[src/rtl/regfile_write_arbiter.sv]
`default_nettype none
// ============================================================================
//  Module   : regfile_write_arbiter
//  Purpose  : Owns the single write port of register_bank. After reset it
//             writes INIT_VALUE into every register. It then shares the port
//             between two writeback requesters using valid/ready handshakes
//             and round-robin priority.
//  Ports    : clk, reset            - clock, synchronous active-high reset
//             req{0,1}Valid/Reg/Data - requester write request
//             req{0,1}Ready          - requester accepted this cycle
//             regWrite/writeRegister/writeData - register_bank write port
//             initDone               - init sweep finished (until next reset)
//             grantId                - most recently granted requester
//  Revision : 1.0 - initial release
// ============================================================================
module regfile_write_arbiter #(
    parameter int                NUM_REGS   = 32,
    parameter int                ADDR_W     = 5,
    parameter int                DATA_W     = 32,
    parameter logic [DATA_W-1:0] INIT_VALUE = '0
) (
    input  logic              clk,
    input  logic              reset,

    input  logic              req0Valid,
    input  logic [ADDR_W-1:0] req0Reg,
    input  logic [DATA_W-1:0] req0Data,
    output logic              req0Ready,

    input  logic              req1Valid,
    input  logic [ADDR_W-1:0] req1Reg,
    input  logic [DATA_W-1:0] req1Data,
    output logic              req1Ready,

    output logic              regWrite,
    output logic [ADDR_W-1:0] writeRegister,
    output logic [DATA_W-1:0] writeData,
    output logic              initDone,
    output logic              grantId
);

    // The init counter must be able to hold NUM_REGS itself: that value marks
    // the extra edge on which init hands over to RUN.
    localparam int CNT_W = $clog2(NUM_REGS + 1);

    typedef enum logic [0:0] {
        ST_INIT = 1'b0,
        ST_RUN  = 1'b1
    } state_t;

    state_t            r_state;
    logic [CNT_W-1:0]  r_cnt;
    logic              r_ptr;      // requester favoured when both are valid

    logic              w_run;
    logic              w_both;
    logic              w_gid;
    logic              w_xfer;
    logic [ADDR_W-1:0] w_sel_reg;
    logic [DATA_W-1:0] w_sel_data;

    // ------------------------------------------------------------------------
    // Arbitration. A lone valid requester wins regardless of the pointer so
    // the port never idles while work is pending; the pointer only breaks
    // ties.
    // ------------------------------------------------------------------------
    always_comb begin
        w_run  = (r_state == ST_RUN);
        w_both = req0Valid & req1Valid;
        if (w_both) begin
            w_gid = r_ptr;
        end else begin
            w_gid = req1Valid;
        end
        w_xfer     = w_run & (req0Valid | req1Valid);
        w_sel_reg  = w_gid ? req1Reg  : req0Reg;
        w_sel_data = w_gid ? req1Data : req0Data;
    end

    // Ready depends only on valid, state and pointer - never on ready itself.
    assign req0Ready = w_run & req0Valid & ~w_gid;
    assign req1Ready = w_run & req1Valid &  w_gid;

    // ------------------------------------------------------------------------
    // Sequencer / write-port registers
    // ------------------------------------------------------------------------
    always_ff @(posedge clk) begin
        if (reset) begin
            r_state       <= ST_INIT;
            r_cnt         <= '0;
            r_ptr         <= 1'b0;
            regWrite      <= 1'b0;
            writeRegister <= '0;
            writeData     <= '0;
            initDone      <= 1'b0;
            grantId       <= 1'b0;
        end else begin
            case (r_state)
                ST_INIT: begin
                    if (r_cnt == CNT_W'(NUM_REGS)) begin
                        // Last register was presented on the previous edge.
                        r_state  <= ST_RUN;
                        regWrite <= 1'b0;
                        initDone <= 1'b1;
                    end else begin
                        regWrite      <= 1'b1;
                        writeRegister <= ADDR_W'(r_cnt);
                        writeData     <= INIT_VALUE;
                        r_cnt         <= r_cnt + CNT_W'(1);
                    end
                end

                ST_RUN: begin
                    if (w_xfer) begin
                        writeRegister <= w_sel_reg;
                        writeData     <= w_sel_data;
                        grantId       <= w_gid;
                        r_ptr         <= ~w_gid;
                        // Register 0 is architecturally constant: the request
                        // is accepted but never reaches the bank.
                        regWrite      <= (w_sel_reg != '0);
                    end else begin
                        // Address/data hold; only the enable drops.
                        regWrite <= 1'b0;
                    end
                end

                default: begin
                    r_state <= ST_INIT;
                end
            endcase
        end
    end

endmodule
`default_nettype wire

[config.mk]
export PLATFORM = asap7
export DESIGN_NAME = regfile_write_arbiter
export DESIGN_NICKNAME = d
export VERILOG_FILES = /design/src/rtl/regfile_write_arbiter.sv
export SDC_FILE = /design/constraint.sdc
export NUM_CORES = 1
export LEC_CHECK = 0
export CORE_UTILIZATION = 40
export CORNER = TC
export DETAILED_ROUTE_END_ITERATION = 6
export DONT_BUFFER_PORTS = 1
export GPL_TIMING_DRIVEN = 1
export PLACE_DENSITY = 0.56
export SETUP_SLACK_MARGIN = 2.0
export SYNTH_ARGS = -nofsm -noshare
export SYNTH_HDL_FRONTEND = slang
export SYNTH_SLANG_ARGS = --single-unit
[constraint.sdc]
# times in ps, capacitances in fF
create_clock -name clk -period 280 [get_ports clk]
set_input_delay 56 -clock clk [delete_from_list [all_inputs] [get_ports clk]]
set_output_delay 56 -clock clk [all_outputs]
set_load 3 [all_outputs]
==> results.sh, run 1 <==
export IMPL_status="completed"
export IMPL_finalWorstSetupSlack_ps=10.30
export IMPL_start_util=0.4056
export IMPL_synth_nets=393
export IMPL_ys_ff_latch=48
export IMPL_diodes=0
export IMPL_dr_wl_m4_um=158
export IMPL_syn_area_per_cell_um2=0.1223
export IMPL_grt_pass1_wl_um=1352
export IMPL_cp_slowest_cell="DFFHQNx1"
export IMPL_area_delta_synth_final_pct=6.167
export IMPL_netlist_area_um2=38.54
export IMPL_postRouteAntennaNets=0
export IMPL_holdCritStartpoint="reset"
export IMPL_fin_crit_sh=0.9632
export IMPL_cts_tree="built"
export IMPL_switching_share=0.2537
export IMPL_setup_viol=0
export IMPL_netlist_instances=315
export IMPL_wl_um=895
export IMPL_yosys_area_top_type="DFFHQNx1"
export IMPL_cp_required_ps=224
export IMPL_drc=0
export IMPL_coreArea_um2=95.00
export IMPL_htree_num_levels=2
export IMPL_power_frac_clock=0.252
export IMPL_timing_rr_start="r_state"
export IMPL_hold_viol_final=0
export IMPL_seqCellArea_um2=14.00
export IMPL_cap_violations=0
export IMPL_crit_type="register to output pin"
export IMPL_grt_max_degree=44
export IMPL_clk_pin_slew_ps=42
export IMPL_synth_top_area_frac=0.3632
export IMPL_power_leakage_nw=38.45
export IMPL_gp_congestion=0.5413
export IMPL_drv_slew=0
export IMPL_critPathLaunchType="register"
export IMPL_ios=120
export IMPL_hpwl_um=665.8
export IMPL_min_path_type="primary input to register"
export IMPL_n_fill_cell=491
export IMPL_fp_dieH_um=11.82
export IMPL_p_sw_mw=0.08321
export IMPL_portBuffers=0
export IMPL_ys_seq_area_frac=0.3632
export IMPL_hold_ws_ps=4.967
export IMPL_min_to="r_ptr"
export IMPL_cts_sinks=48
export IMPL_multi_input_comb_area_um2=20.14
export IMPL_post_drt_wl_per_cell_um=2.331
export IMPL_grtUsageTotal=0.07692
export IMPL_p_per_area_mw_per_mm2=8016
export IMPL_cts_made_buffers=5
export IMPL_crit_path_max_fanout=20
export IMPL_worst_path_buf_inv=1
export IMPL_irDropWorstVdd_uv=2501
export IMPL_dp_worst_setup_slack_ps=17.70
export IMPL_synth_area_leaders="DFFHQNx1 36%, OA21x2 15%, AND3x1 8.6%"
export IMPL_p_int_mw=0.2447
export IMPL_p_comb_frac=0.127
export IMPL_cts_buffer_depth=2
export IMPL_r2r_end="writeRegister[3]"
export IMPL_tightest_slew_ps=100.8
export IMPL_fin_nets=391
export IMPL_ys_types=29
export IMPL_core_rowCount=36
export IMPL_die_area_um2=139.6
export IMPL_final_util=0.4306
export IMPL_whs_path_depth=2
export IMPL_worstSetupEndpointType="output pin"
export IMPL_yosys_warnings=1
export IMPL_maxSlewHeadroom=0.6850
export IMPL_via_count=2800
export IMPL_rsz0062_at_grt="yes"
export IMPL_final_cell_mix="55 x OA21x2, 48 x DFFHQNx1, 45 x INVx1"
export IMPL_dr_pass1_iters=4
export IMPL_root_buffer="BUFx2"
export IMPL_dr_first_iter_drc_count=74
export IMPL_p_seq_frac=0.621
export IMPL_dr_wl_m3_um=375
export IMPL_max_stage_delay_ps=68
export IMPL_die_w_um=11.82
export IMPL_cp_cell_sequence="NAND2x2 > BUFx10 > AND3x4"
export IMPL_max_freq_mhz=3708
export IMPL_worst_path_stages=3
export IMPL_vias_per_cell=7.292
export IMPL_reg2reg_depth=5
export IMPL_fin_crit_ps=269.7
export IMPL_drive_gt1_frac=0.3814
export IMPL_tns_ps=0
export IMPL_grt_overflow=0
export IMPL_grt_pass1_vias=2727
export IMPL_fin_skew_ps=4.949
export IMPL_regToRegSetupSlack_ps=16
export IMPL_cpLargestDelayFamily="flip-flops"
export IMPL_clock_latency_ps=55
export IMPL_crit_arrival_ps=214
export IMPL_layout_commonest_cell="OA21x2"
export IMPL_wl_m2_um=320
-- cells by family after synthesis --
logic type | count (synthesis) | synth area share
AND/OR/NAND/NOR | 74 | 0.1873
XOR/XNOR | 2 | 0.008324
AO/OA/AOI/OAI | 116 | 0.3205
buffers and inverters | 75 | 0.1207
flip-flops | 48 | 0.3632
-- synth_stat cells --
cell,number
AND2x2,12
AND3x1,38
AND5x2,1
AO21x1,26
AO221x1,4
AO32x1,13
AO32x2,10
AOI211x1,2
AOI21x1,1
BUFx12f,1
BUFx2,22
BUFx3,1
BUFx4,1
BUFx6f,4
DFFHQNx1,48
INVx1,46
NAND2x1,4
NOR2x1,3
NOR2x2,2
NOR3x1,4
OA211x2,2
OA21x2,55
OAI21x1,3
OR2x2,2
OR3x1,4
OR4x2,1
OR5x1,2
OR5x2,1
XOR2x2,2
-- repair_timing --
action	in CTS	in global routing
pin swaps	1	2
setup endpoints to repair	2	2
gates resized for setup	6	3
setup buffers	3	3
gates cloned	1	0
hold buffers	1	0
endpoints found under the hold margin	2	0
-- per-layer routing --
layer  track usage  vias to the layer above  part of all wire
M7               0                        -                 0
M6               0                        0                 0
M5         0.01867                        0             0.046
M4         0.05874                       51              0.18
M3          0.1407                      232              0.42
M2          0.1629                     1420              0.36
M1               -                     1097                 -
-- how the worst max path moves through the flow --
stage                         from                to  slack (ps)
final                        r_ptr         req1Ready          10
after global routing         r_ptr         req1Ready         0.6
after CTS                    r_ptr         req1Ready           4
after detailed placement  r_cnt[4]  writeRegister[3]          18
after global placement    r_cnt[4]  writeRegister[1]          21
after floorplan           r_cnt[1]     writeData[10]          24
-- state kept, by name, summed over array words and instances (netlist names) --
| register | flops |
|---|---|
| r_ptr | 1 |
| grantId | 1 |
| r_cnt | 6 |
| writeData | 32 |
| initDone | 1 |
| r_state | 1 |
| writeRegister | 5 |
| regWrite | 1 |
-- final cells by class --
type,count,area share
well taps,72,0.05132
repair buffers,20,0.05417
flip-flops and latches,48,0.3421
clock inverters,1,0.001782
clock buffers,5,0.008909
multi-input cells,192,0.4922
inverters,46,0.04954
-- metrics by stage --
| step | std cells | area, um^2 | power, mW |
|---|---|---|---|
| 6_report | 384 | 40.91 | 0.3279 |
| 5_1_grt | 384 | 40.91 | 0.3371 |
| 4_1_cts | 381 | 40.52 | 0.3283 |
| 3_5_place_dp | 370 | 39.34 | 0.2516 |
| 3_3_place_gp | 370 | 39.34 | 0.2513 |
| 2_1_floorplan | 315 | 38.53 | 0.2527 |
-- power by group through the flow --
stage	clock [mW]	combinational, mW	sequential, mW
4_1_cts	0.0840	0.0406	0.204
2_1_floorplan	0	0.0392	0.213
5_1_grt	0.0897	0.0438	0.204
3_3_place_gp	0	0.0383	0.213
3_5_place_dp	0	0.0385	0.213
6_report	0.0827	0.0416	0.204
(Power assumes the default switching activity.)
==> inputs of run 2 (changes only) <==
--- a/config.mk
+++ b/config.mk
@@ -5,12 +5,12 @@
 export SDC_FILE = /design/constraint.sdc
 export NUM_CORES = 1
 export LEC_CHECK = 0
-export CORE_UTILIZATION = 40
+export CORE_UTILIZATION = 30
 export CORNER = TC
 export DETAILED_ROUTE_END_ITERATION = 6
 export DONT_BUFFER_PORTS = 1
 export GPL_TIMING_DRIVEN = 1
-export PLACE_DENSITY = 0.56
+export PLACE_DENSITY = 0.45
 export SETUP_SLACK_MARGIN = 2.0
 export SYNTH_ARGS = -nofsm -noshare
 export SYNTH_HDL_FRONTEND = slang
==> run 2 against run 1 <==
Effect of this change: register-to-register slack about the same; combinational power barely moved; worst hold slack better by 5.2 ps; core utilization down 9.9 points; count of clock-buffer cells in the layout is 3 higher; routed wire length rose by 9.4%; final area is 1.2% higher; critical path type unchanged; largest power group unchanged.
==> results.sh, run 2 (synthesized netlist as in run 1, its figures left out) <==
export IMPL_cp_startpoint="r_ptr"
export IMPL_rsz0062_at_grt="no"
export IMPL_grt_pass1_vias=2616
export IMPL_htree_num_levels=2
export IMPL_grt_pass1_wl_um=1413
export IMPL_power_leakage_nw=38.59
export IMPL_hpwl_um=712
export IMPL_postRouteAntennaNets=0
export IMPL_fin_nets=390
export IMPL_fin_skew_ps=2.920
export IMPL_max_stage_delay_ps=64
export IMPL_max_freq_mhz=3714
export IMPL_largest_register="writeData"
export IMPL_fin_crit_sh=0.9616
export IMPL_fp_dieH_um=13.33
export IMPL_tightest_slew_ps=103.5
export IMPL_core_rowCount=41
export IMPL_crit_arrival_ps=213
export IMPL_grt_max_degree=44
export IMPL_grt_overflow=0
export IMPL_status="completed"
export IMPL_fin_crit_ps=269.2
export IMPL_start_util=0.3084
export IMPL_post_drt_wl_per_cell_um=2.478
export IMPL_irDropWorstVdd_uv=2899
export IMPL_die_area_um2=177.8
export IMPL_timing_rr_start="r_state"
export IMPL_critPathLaunchType="register"
export IMPL_root_buffer="BUFx4"
export IMPL_final_cell_mix="55 x OA21x2, 48 x DFFHQNx1, 45 x INVx1"
export IMPL_cp_cell_sequence="NAND2x2 > BUFx10 > AND3x4"
export IMPL_clock_latency_ps=58
export IMPL_drive_gt1_frac=0.3834
export IMPL_cap_violations=0
export IMPL_cts_buffer_depth=2
export IMPL_area_delta_synth_final_pct=7.416
export IMPL_p_per_area_mw_per_mm2=8604
export IMPL_worst_path_buf_inv=1
export IMPL_grtUsageTotal=0.06470
export IMPL_die_w_um=13.33
export IMPL_reg2reg_depth=5
export IMPL_n_fill_cell=596
export IMPL_worstSetupEndpointType="output pin"
export IMPL_multi_input_comb_area_um2=20.14
export IMPL_setup_viol=0
export IMPL_worst_path_stages=3
export IMPL_coreArea_um2=124.9
export IMPL_diodes=0
export IMPL_cts_tree="built"
export IMPL_cpLargestDelayFamily="flip-flops"
export IMPL_ios=120
export IMPL_power_mw=0.3561
export IMPL_gp_congestion=0.5438
export IMPL_holdCritStartpoint="reset"
export IMPL_maxSlewHeadroom=0.6766
export IMPL_crit_type="register to output pin"
export IMPL_cp_slowest_cell="DFFHQNx1"
export IMPL_tns_ps=0
export IMPL_r2r_end="writeRegister[4]"
export IMPL_vias_per_cell=7.086
export IMPL_hold_viol_final=0
export IMPL_cts_sinks=48
export IMPL_largest_reg_flops=32
export IMPL_cp_required_ps=224
export IMPL_reg_top3="writeData (32), r_cnt (6), writeRegister (5)"
export IMPL_layout_commonest_cell="OA21x2"
export IMPL_cts_made_buffers=5
export IMPL_min_path_type="primary input to register"
export IMPL_seqCellArea_um2=14.00
export IMPL_wl_um=979
export IMPL_final_util=0.3313
export IMPL_crit_path_max_fanout=20
export IMPL_via_count=2799
export IMPL_portBuffers=0
export IMPL_dr_pass1_iters=3
export IMPL_drv_slew=0
export IMPL_endpoint="req1Ready"
export IMPL_clk_pin_slew_ps=27
export IMPL_drc=0
export IMPL_dr_first_iter_drc_count=69
export IMPL_regToRegSetupSlack_ps=15
## run 2: cell types whose count changed in the layout (fill, tap and decap cells not counted)
cell,previous run,this run
BUFx2,6,3
BUFx4,1,6
BUFx4f,0,1
BUFx6f,6,5
INVx3,1,0
## run 2: worst reg2reg max path: stages (launching register included)
cell	delay, ps
DFFHQNx1	61
BUFx3	26
AND3x1	26
AND5x2	75
OR2x2	40
AO32x1	25
## run 2: where the power goes
group,switching (mW),internal (mW)
Clock,0.0645,0.0460
Combinational,0.0197,0.0216
Sequential,0.000868,0.203
Total,0.0851,0.271
## run 2: repair_timing
action,4_1_cts,5_1_grt
hold buffers,1,0
gates resized for setup,7,0
cloned,1,0
pin swaps,1,2
endpoints found under the setup margin,2,2
endpoints found under the hold margin,2,0
setup buffers,3,3
## run 2: final cells by class
cell class,count,area share
well taps,82,0.05777
flip-flops and latches,48,0.3381
inverters,46,0.04896
repair buffers,19,0.05002
clock buffers,8,0.01867
multi-input cells,192,0.4864
## run 2: through the flow
| stage | hold WS, ps | cell area (um^2) | cells | setup WS (ps) |
|---|---|---|---|---|
| after floorplan | 61.51 | 38.53 | 315 | 24.37 |
| after global placement | 54.16 | 39.54 | 379 | 20.69 |
| after global routing | 6.665 | 41.39 | 395 | 3.856 |
| final | 10.14 | 41.39 | 395 | 10.76 |
| after CTS | 8.235 | 41.07 | 392 | 5.915 |
| after detailed placement | 54.12 | 39.54 | 379 | 18.33 |
## run 2: worst min path at each step
stage | to | cells past startpoint
finish | r_ptr | 2
global route | r_state | 2
CTS | r_ptr | 2
detailed placement | r_ptr | 1
global placement | r_ptr | 1
floorplan | r_ptr | 1
## run 2: layer usage
metal,vias to the layer above,routed length (um),GRT usage
M7,-,0,0
M6,0,0,0
M5,0,64,0.02783
M4,60,151,0.04990
M3,188,401,0.1151
M2,1454,361,0.1292
M1,1097,-,-
==> inputs of run 3 (changes only) <==
--- a/config.mk
+++ b/config.mk
@@ -7,6 +7,7 @@
 export LEC_CHECK = 0
 export CORE_UTILIZATION = 30
 export CORNER = TC
+export CTS_BUF_LIST = BUFx8_ASAP7_75t_R BUFx16f_ASAP7_75t_R
 export DETAILED_ROUTE_END_ITERATION = 6
 export DONT_BUFFER_PORTS = 1
 export GPL_TIMING_DRIVEN = 1
==> run 3 against run 2 <==
Effect of this change: non-clock buffer count decreased by 3; worst hold slack gained 6.5 ps; sequential share of layout area is 0.084 points higher; count of clock-buffer cells in the layout fell by 2; total power is 8.7% higher; final area shrank 0.25%; cell count fell by 0.76%; clock power increased by 27%; global-route usage about the same; first-iteration DRC count up 12%; largest power group unchanged.
==> results.sh, run 3 (synthesized netlist as in run 1, its figures left out) <==
export IMPL_fin_crit_ps=269.3
export IMPL_clock_latency_ps=49
export IMPL_grt_pass1_vias=2594
export IMPL_area_delta_synth_final_pct=7.151
export IMPL_die_area_um2=177.8
export IMPL_grt_max_degree=44
export IMPL_root_buffer="BUFx8"
export IMPL_ios=120
export IMPL_dr_pass1_iters=4
export IMPL_p_per_area_mw_per_mm2=9374
export IMPL_via_count=2748
export IMPL_clk_pin_slew_ps=18
export IMPL_max_freq_mhz=3714
export IMPL_finalWorstSetupSlack_ps=10.74
export IMPL_grt_pass1_wl_um=1411
export IMPL_post_drt_wl_per_cell_um=2.500
export IMPL_coreArea_um2=124.9
export IMPL_fin_nets=387
export IMPL_crit_path_max_fanout=20
export IMPL_irDropWorstVdd_uv=3105
export IMPL_cts_sinks=48
export IMPL_start_util=0.3084
export IMPL_hold_viol_final=0
export IMPL_largest_register="writeData"
export IMPL_portBuffers=0
export IMPL_grtUsagem4=0.05012
export IMPL_drv_slew=0
export IMPL_crit_type="register to output pin"
export IMPL_crit_arrival_ps=213
export IMPL_cts_tree="built"
export IMPL_gp_congestion=0.5438
export IMPL_cp_cell_sequence="NAND2x2 > BUFx10 > AND3x2"
export IMPL_hpwl_um=712
export IMPL_min_path_type="primary input to register"
export IMPL_top_usage_layer="M2"
export IMPL_status="completed"
export IMPL_final_cell_mix="55 x OA21x2, 48 x INVx1, 48 x DFFHQNx1"
export IMPL_grtUsageTotal=0.06458
export IMPL_maxSlewHeadroom=0.6745
export IMPL_setup_viol=0
export IMPL_grt_use_m2=0.1308
export IMPL_layout_commonest_cell="OA21x2"
export IMPL_tns_ps=0
export IMPL_die_w_um=13.33
export IMPL_htree_num_levels=2
export IMPL_drive_gt1_frac=0.3645
export IMPL_cap_violations=0
export IMPL_max_stage_delay_ps=62
export IMPL_rsz0062_at_grt="no"
export IMPL_core_rowCount=41
export IMPL_fin_crit_sh=0.9616
export IMPL_grt_overflow=0
export IMPL_hold_ws_ps=16.65
export IMPL_cp_required_ps=224
export IMPL_use_m3=0.1134
export IMPL_reg_top3="writeData (32), r_cnt (6), writeRegister (5)"
export IMPL_critPathLaunchType="register"
export IMPL_drc=0
export IMPL_wl_um=980
export IMPL_cp_slowest_cell="DFFHQNx1"
export IMPL_vias_per_cell=7.010
export IMPL_cts_buffer_depth=2
export IMPL_fp_dieH_um=13.33
export IMPL_fin_skew_ps=2.373
export IMPL_dr_first_iter_drc_count=77
export IMPL_largest_reg_flops=32
export IMPL_tightest_slew_ps=104.2
export IMPL_dp_worst_setup_slack_ps=18.33
export IMPL_cts_made_buffers=5
export IMPL_postRouteAntennaNets=0
export IMPL_power_leakage_nw=38.47
export IMPL_worstSetupEndpointType="output pin"
export IMPL_diodes=0
-- run 3: cell count changes in the layout (fill, tap and decap cells not counted), sizes merged --
cell,delta
INV,+2
BUF,-5
-- run 3: per-layer routing --
metal | wire length [um] | share of wire
M4 | 157 | 0.16
M5 | 65 | 0.066
M7 | 0 | 0
M6 | 0 | 0
M3 | 397 | 0.41
M2 | 359 | 0.37
-- run 3: final cells by class --
type,count,area (um^2)
well taps,82,2.391
flip-flops and latches,48,14.00
clock buffers,6,1.050
multi-input cells,192,20.02
fillers,593,83.65
repair buffers,16,1.735
inverters,46,2.012
clock inverters,2,0.08748
-- run 3: metrics by stage --
step	util	instances	cell area (um^2)	power (mW)
2_1_floorplan	-	315	38.53	0.2527
3_3_place_gp	0.3165	379	39.54	0.2515
3_5_place_dp	0.3165	379	39.54	0.2515
4_1_cts	0.3292	390	41.13	0.3906
5_1_grt	0.3305	392	41.29	0.3973
6_report	0.3305	392	41.29	0.3871
-- run 3: repair_timing --
item | in CTS | in global routing
pin swaps | 0 | 0
cloned | 1 | 0
hold buffers | 1 | 1
setup buffers | 1 | 1
endpoints found under the hold margin | 1 | 1
setup endpoints to repair | 2 | 1
resized for setup | 4 | 0
-- run 3: critical path, delay by kind of cell, from the launching register on --
family,cells,cell delay (ps)
simple gates,2,68
flops,1,62
buf+inv,1,33
-- run 3: power by group --
part	internal, mW	leakage [nW]	switching (mW)	total, mW
Clock	0.0743	1.48	0.0670	0.141
Sequential	0.205	10.5	0.000869	0.206
Combinational	0.0205	26.5	0.0194	0.0400
Total	0.300	38.5	0.0873	0.387
-- run 3: worst paths after layout --
path              cells past startpoint               end     start  slack, ps
setup / recovery                      3         req1Ready     r_ptr         11
hold / removal                        2             r_ptr     reset         17
setup reg to reg                      5  writeRegister[4]   r_state         18
hold reg to reg                       2          r_cnt[5]  r_cnt[5]         73
